**config.mk**
```make
export PLATFORM = ihp-sg13g2
export DESIGN_NAME = bcd2bin_seq_flat
export DESIGN_NICKNAME = d
export VERILOG_FILES = /design/src/rtl/bcd2bin_if.sv /design/src/rtl/bcd2bin_seq.sv /design/src/flat_wrapper.sv
export SDC_FILE = /design/constraint.sdc
export NUM_CORES = 1
export LEC_CHECK = 0
export BUFFER_PORTS_ARGS = -buffer_cell sg13g2_buf_2
export CAP_MARGIN = 5
export CORE_MARGIN = 30
export CORE_UTILIZATION = 50
export DETAILED_ROUTE_END_ITERATION = 12
export PLACE_DENSITY = 0.73
export SETUP_SLACK_MARGIN = 0.02
export SYNTH_ARGS = -nofsm -noshare
export SYNTH_HDL_FRONTEND = slang
export SYNTH_HIERARCHICAL = 1
export SYNTH_SLANG_ARGS = --single-unit
```
**constraint.sdc**
```tcl
create_clock -name clk -period 1.5 [get_ports clk]
set_input_delay 0.225 -clock clk [delete_from_list [all_inputs] [get_ports clk]]
set_output_delay 0.225 -clock clk [all_outputs]
set_load 0.01 [all_outputs]
```
**src/rtl/bcd2bin_if.sv**
```systemverilog
// Handshake bundle for bcd2bin_seq: input BCD word, output binary result,
// status flags and the 74184-style active-low output enable.
interface bcd2bin_if #(
  parameter int DIGITS = 4,
  parameter int BIN_W  = 14
);
  logic                  g_n;
  logic                  in_valid;
  logic                  in_ready;
  logic [4*DIGITS-1:0]   bcd_in;
  logic                  out_valid;
  logic                  out_ready;
  logic [BIN_W-1:0]      bin_out;
  logic                  err;
  logic                  busy;

  modport master (
    output g_n, in_valid, bcd_in, out_ready,
    input  in_ready, out_valid, bin_out, err, busy
  );

  modport slave (
    input  g_n, in_valid, bcd_in, out_ready,
    output in_ready, out_valid, bin_out, err, busy
  );
endinterface

```
**src/rtl/bcd2bin_seq.sv**
```systemverilog
// Iterative BCD-to-binary converter (reverse double-dabble), one shift plus
// per-digit correction per clock, valid/ready on both sides.

module bcd2bin_digit (
  input  logic [3:0] d,
  output logic [3:0] q
);
  assign q = (d >= 4'd8) ? d - 4'd3 : d;
endmodule

module bcd2bin_seq #(
  parameter int DIGITS = 4,
  parameter int BIN_W  = 14
) (
  input  logic      clk,
  input  logic      rst,
  bcd2bin_if.slave  bus
);
  localparam int CNT_W = $clog2(BIN_W + 1);

  typedef enum logic [1:0] {IDLE, SHIFT, DONE} state_t;

  state_t                 state, state_nxt;
  logic [DIGITS-1:0][3:0] bcd_d, scratch, shifted, fixed;
  logic [BIN_W-1:0]       result;
  logic [CNT_W-1:0]       cnt;
  logic                   err_q;
  logic                   illegal;

  assign bcd_d   = bus.bcd_in;
  assign shifted = scratch >> 1;

  // after the shift every digit that reached 8..15 was an odd-half carry: fold it back by 3
  for (genvar i = 0; i < DIGITS; i++) begin : g_dig
    bcd2bin_digit u_dig (.d(shifted[i]), .q(fixed[i]));
  end

  always_comb begin
    illegal = 1'b0;
    for (int i = 0; i < DIGITS; i++)
      if (bcd_d[i] > 4'd9) illegal = 1'b1;
  end

  always_comb begin
    state_nxt     = state;
    bus.in_ready  = 1'b0;
    bus.out_valid = 1'b0;
    bus.busy      = 1'b0;
    case (state)
      IDLE: begin
        bus.in_ready = 1'b1;
        if (bus.in_valid) state_nxt = illegal ? DONE : SHIFT;
      end
      SHIFT: begin
        bus.busy = 1'b1;
        if (cnt == CNT_W'(1)) state_nxt = DONE;
      end
      DONE: begin
        bus.out_valid = 1'b1;
        if (bus.out_ready) state_nxt = IDLE;
      end
      default: state_nxt = IDLE;
    endcase
  end

  always_ff @(posedge clk) begin
    if (rst) begin
      state   <= IDLE;
      scratch <= '0;
      result  <= '0;
      cnt     <= '0;
      err_q   <= 1'b0;
    end else begin
      state <= state_nxt;
      case (state)
        IDLE: if (bus.in_valid) begin
          result <= '0;
          err_q  <= illegal;
          if (!illegal) begin
            scratch <= bcd_d;
            cnt     <= CNT_W'(BIN_W);
          end
        end
        SHIFT: begin
          scratch <= fixed;
          result  <= {scratch[0][0], result[BIN_W-1:1]};
          cnt     <= cnt - CNT_W'(1);
        end
        default: ;
      endcase
    end
  end

  assign bus.bin_out = bus.g_n ? '1 : result;
  assign bus.err     = err_q;
endmodule

```
**src/flat_wrapper.sv**
```systemverilog
// flat-port wrapper written by rule: the top's interface ports become plain ports
module bcd2bin_seq_flat 
#(
  parameter int DIGITS = 4,
  parameter int BIN_W  = 14
)
  (clk, rst, bus_g_n, bus_in_valid, bus_bcd_in, bus_out_ready, bus_in_ready, bus_out_valid, bus_bin_out, bus_err, bus_busy);
  bcd2bin_if #(.DIGITS(DIGITS), .BIN_W(BIN_W)) bus_i ();
  input  logic clk;
  input  logic rst;
  input wire logic [$bits(bus_i.g_n)-1:0] bus_g_n;
  input wire logic [$bits(bus_i.in_valid)-1:0] bus_in_valid;
  input wire logic [$bits(bus_i.bcd_in)-1:0] bus_bcd_in;
  input wire logic [$bits(bus_i.out_ready)-1:0] bus_out_ready;
  output wire logic [$bits(bus_i.in_ready)-1:0] bus_in_ready;
  output wire logic [$bits(bus_i.out_valid)-1:0] bus_out_valid;
  output wire logic [$bits(bus_i.bin_out)-1:0] bus_bin_out;
  output wire logic [$bits(bus_i.err)-1:0] bus_err;
  output wire logic [$bits(bus_i.busy)-1:0] bus_busy;
  assign bus_i.g_n = bus_g_n;
  assign bus_i.in_valid = bus_in_valid;
  assign bus_i.bcd_in = bus_bcd_in;
  assign bus_i.out_ready = bus_out_ready;
  assign bus_in_ready = bus_i.in_ready;
  assign bus_out_valid = bus_i.out_valid;
  assign bus_bin_out = bus_i.bin_out;
  assign bus_err = bus_i.err;
  assign bus_busy = bus_i.busy;
  bcd2bin_seq #(.DIGITS(DIGITS), .BIN_W(BIN_W)) u_core (.clk(clk), .rst(rst), .bus(bus_i));
endmodule
```
## Yosys cells after proc, flatten, opt, wreduce, memory -nomap -nowiden

Cells that the tools add are included.

- Reduce and logical (&&, ||, !) cells: 6
- Shifts and indexed selects: 0
- Mux-type cells: 25
- Div/mod/pow operators: 0
- $mul: 0
- $add $sub $neg: 5
- Equality and inequality tests: 7
- $lt $le $gt $ge: 8
- Bitwise operators: 0

Operators with widths:

| cell | count |
|---|---|
| two-way mux 16 bit | 2 |
| case mux 16 bit (2 select lines) | 1 |
| two-way mux 14 bit | 2 |
| case mux 14 bit (2 select lines) | 1 |
| two-way mux 4 bit | 6 |
| > comparator 4 bit (second input constant) | 4 |
| >= comparator 4 bit (second input constant) | 3 |
| subtractor 4 x 2 -> 4 bit (second input constant) | 3 |
| two-way mux 2 bit | 4 |
| case mux 4 bit (2 select lines) | 1 |
| two-way mux 1 bit | 7 |
| != test 2 bit (second input constant) | 3 |
| case mux 2 bit (3 select lines) | 1 |
| AND reduction 3 bit | 2 |
| == test 4 x 1 -> 1 bit (second input constant) | 1 |
| >= comparator 3 x 4 -> 1 bit (second input constant) | 1 |
| AND reduction 2 bit | 2 |
| subtractor 3 x 2 -> 4 bit (second input constant) | 1 |
| subtractor 4 x 1 -> 4 bit (second input constant) | 1 |
| == test 2 x 1 -> 1 bit (second input constant) | 1 |
| == test 2 bit (second input constant) | 1 |
| zero test 2 bit | 1 |
| != test 2 x 1 -> 1 bit (second input constant) | 1 |
| nonzero test 2 bit | 1 |

- RAM bits: 0
- Register bits: 37
- Latch bits: 0
- Output and inout port bits: 18
- Memories kept: 0
- ROM bits: 0

## Logic depth before layout (Yosys ltp)

- Depth after elaboration: 8
- Mapped depth: 7
- Mapped depth without buffers: 6

## Modules after synthesis

Netlist, hierarchy kept.

By module, submodules not included:

| module | cells an instance | instances | area each (µm²) | seq. area each (µm²) |
|---|---|---|---|---|
| bcd2bin_seq | 211 | 1 | 3557.5 | 1812.6 |
| bcd2bin_digit | 8 | 4 | 92.5 | 0.0 |

## Worst setup path after synthesis

OpenSTA, ideal clock, no wires.

- Path kind: input to register
- From: in bus_bcd_in[6]
- To: reg u_core/scratch[8] (netlist bit)
- Stages on the path: 6
- Setup time: 0.139 ns
- Data arrival time: 0.982 ns
- Slack: 0.379 ns
- Required time: 1.361 ns
- Path buffers: 2
- Cells stage by stage: o21ai_1 nand4_1 a21o_1 buf_4 buf_16 a221oi_1

- Cells in the longest elaborated chain, start to end: 6

Ends and longest elaborated chain:

| element | RTL line | source |
|---|---|---|
| from (decl) | flat_wrapper.sv:13 | `input wire logic [$bits(bus_i.bcd_in)-1:0] bus_bcd_in;` |
| > comparator 4 bit | bcd2bin_seq.sv:41 | `if (bcd_d[i] > 4'd9) illegal = 1'b1;` |
| two-way mux 1 bit (3 in a row) | bcd2bin_seq.sv:41 |  |
| != test 2 bit (no source line) | -- |  |
| AND reduction 3 bit (no source line) | -- |  |
| to (signal assigned) | bcd2bin_seq.sv:85 | `scratch <= fixed;` |
| to (decl) | bcd2bin_seq.sv:24 | `logic [DIGITS-1:0][3:0] bcd_d, scratch, shifted, fixed;` |

No other way between the ends.
A chain may end at the register's enable or synchronous reset.

## Worst setup path after layout

- From: in bus_bcd_in[6]
- To: reg u_core/scratch[9] (netlist bit)

Same word-level chain as after synthesis.

==> metrics.txt <==
Overflow after GRT 0; IO Pins 39; # clock sinks 37; CP arrival 1460 ps; net switching power 437 uW; Flop pwr share 0.660; Worst Setup Slack, final ~130 ps; Power Dens Cells ~470 nW/um^2; remaining routing DRC violations 0; pre-CTS setup slack -72.4 ps; total number of vias about 1.8k; Yosys warning count 8; worst-path cell chain buf_2 -> o21ai_1 -> nand4_1 -> buf_1 -> nand2_2 -> buf_2 -> buf_1 -> buf_1 -> a221oi_1; post-synthesis average cell area between 15 and 20 sq um; filler instances around 450; first-pass GRT wire length roughly 12,000 microns; most common cell after layout, fill and taps aside sg13g2_buf_2; Final Skew 8.75 ps; hold path startpoint bus_out_ready; number of core rows 23; number of antenna violations at the first check in global routing 0; sum of routed wire length over all layers roughly 7400 microns; global-route usage over all layers 0.0489; RSZ-0062 raised after global routing no; FF/Latch Area between 1500 and 2000 sq um; final critical delay including setup and external delays 1370 ps; share of the synthesized area in compound gates (AO/OA/AOI/OAI) 0.164; portion of the clock cycle consumed by the worst path in the final layout 0.911; clock tree from TritonCTS built; starting utilization of the core area 0.512; deepest clock path buffer count 2; proportion of total power due to net switching 0.197; average routed wire per standard cell between 20 and 25 microns; power share of the clock group 0.205; MaxCap Viol Count 0; classification of the worst-slack hold path primary input to flip-flop; final cell count without fillers between 300 and 400; Combinational Power Share 0.135; hold buffers post-CTS 0; VDD IR max 2.55 mV; Slew @ Worst Pin between 150 and 200 ps; commonest cells after routing, fill and taps aside sg13g2_buf_2 (43), sg13g2_nor2_1 (38), sg13g2_dfrbpq_1 (37), sg13g2_tiehi (37), sg13g2_inv_1 (24); Tap Count 0; number of global-route vias before repair between 1.5k and 2k; startpoint types primary input; post-DR vias/cell around 5.3; kind of critical path primary input to flip-flop; parity-gate share of the synthesized area counting xor and xnor cells 0.0443; Core Region 7680 sq um; cell internal pwr around 1800 uW; synthesized netlist cell count about 240; instance area after placement 4550 sq um; number of input and output port buffers inserted 38; Max stage delay on crit path around 220 ps; Hold Vio Cnt, Final 0; post-synthesis cell area about 3900 sq um; Iter 0 DRT Violations ~140; number of nets with antenna violations after detailed routing 0; clock latency reported for the late side of the worst-skew pair around 230 ps; Setup TNS 0 ps; total placed cells including tap cells approximately 330; total CTS buffers 9; cell leakage power 0.199 uW; max-fanout violation count 0; Max Freq between 700 and 800 MHz; clock-pin slew on the worst setup and hold paths around 50 ps; Top FF cell, synth sg13g2_dfrbpq_1; WHS approximately 220 ps; count of cell types in the netlist 31; Rel. slew slack 0.927; startpoint of the lowest-slack register-to-register path u_core/state[1]; post-synthesis mux area share 0.0744; status finished clean; post-layout instance area 4700 sq um; share of final-layout standard cells stronger than drive strength 1 0.192; synthesized-area fraction occupied by and/or/nand/nor cells 0.169; critical path fanouts, max 8; global placer's final weighted congestion between 0.4 and 0.5; nets roughly 360; master of the slowest instance on the critical path sg13g2_nand4_1; Die Width ~150 microns; dominant cell type by count on the critical path sg13g2_buf_1; final setup violation count 0; largest net degree at the start of global routing 9; number of antenna cells inserted 0; H-tree depth 3; Root Buffer Master sg13g2_buf_4; nature of the critical path endpoint flip-flop; post-synthesis sequential area ratio 0.461; timing startpoint of the critical path bus_bcd_in[6]; combinational family with the most area after synthesis simple AND/OR/NAND/NOR gates; required time of the critical path between 1500 and 2000 ps; number of max-slew violations in the final report 0; area taken by multi-input logic gates 1770 sq um; overall die area ~22,000 sq um; Die Span Y approximately 150 microns; drt first pass iters 4; sum of net half-perimeters after detailed placement between 6000 and 7000 microns; synthesis-to-layout area growth 19.7%; flip-flop and latch count after synthesis 37
[registers in the layout (all words and copies together), names as in the netlist]
name	count
u_core/bus.err	1
u_core/result	14
u_core/scratch	16
u_core/cnt	4
u_core/state	2
[stage by stage]
stage | total power (uW) | util
floorplan | 1680 | -
global placement | 1770 | 0.591
detailed placement | 1770 | 0.593
CTS | 2230 | 0.612
global route | 2310 | 0.612
finish | 2210 | 0.612
[cells by family (layout without fill, tap and decap cells)]
| logic type | count (synthesis) | count (layout) |
|---|---|---|
| buffers and inverters | 41 | 98 |
| AOI/OAI and AO/OA | 55 | 55 |
| xor gates and xnor gates | 12 | 12 |
| and+or+nand+nor | 80 | 80 |
| other | 2 | 40 |
| muxes | 16 | 16 |
| DFF | 37 | 37 |
[power by group through the flow]
stage | Combinational (uW) | Clock, uW | Sequential [uW]
global placement | 289 | 0 | 1480
detailed placement | 298 | 0 | 1480
finish | 299 | 454 | 1460
floorplan | 219 | 0 | 1470
global route | 339 | 504 | 1470
CTS | 299 | 468 | 1460
[Yosys cell counts (4+ instances only)]
cell type        instances  area share
sg13g2_or2_1            15       0.035
sg13g2_xor2_1            8       0.030
sg13g2_mux2_1           15       0.069
sg13g2_buf_2             4      0.0092
sg13g2_a21oi_1           9       0.021
sg13g2_a21oi_2           4       0.015
sg13g2_inv_4             4       0.011
sg13g2_buf_1            10       0.018
sg13g2_o21ai_1           9       0.021
sg13g2_dfrbpq_1         37        0.46
sg13g2_nand2_1           8       0.015
sg13g2_a22oi_1          14       0.039
sg13g2_inv_1            21       0.029
sg13g2_a221oi_1         16       0.059
sg13g2_xnor2_1           4       0.015
sg13g2_nor2_1           38       0.070
[repair_timing]
item	CTS	global route
setup buffers	0	0
resized for setup	0	1
endpoints found under the setup margin	0	1
[final cells by class]
cell class,instances,area share
sequential,37,0.385
multi-input combinational,163,0.377
timing repair buffer,61,0.111
tie,40,0.0617
inverter,25,0.0336
clock buffer,9,0.0278
clock inverter,3,0.00347
[layer usage]
| layer | GRT usage | wire length, microns | vias up |
|---|---|---|---|
| Metal1 | - | - | 1012 |
| Metal2 | 0.136 | 4510 | 765 |
| Metal3 | 0.0674 | 2770 | 20 |
| Metal4 | 0 | 150 | 0 |
| Metal5 | 0 | 0 | - |
[worst max-delay path, delay by kind of cell]
family / cells / cell delay, ps
and+or+nand+nor: 2 / 300
buffers and inverters: 5 / 650
AOI/OAI and AO/OA: 2 / 290
[final timing paths]
| kind | slack (ps) | cells past startpoint | end |
|---|---|---|---|
| worst max-delay path | 130 | 9 | u_core/scratch[9] |
| worst min-delay path | 220 | 3 | u_core/state[1] |
| worst min register to register | 310 | 2 | u_core/cnt[3] |
| worst max register to register | 190 | 7 | u_core/scratch[9] |
(Power assumes the default switching activity.)
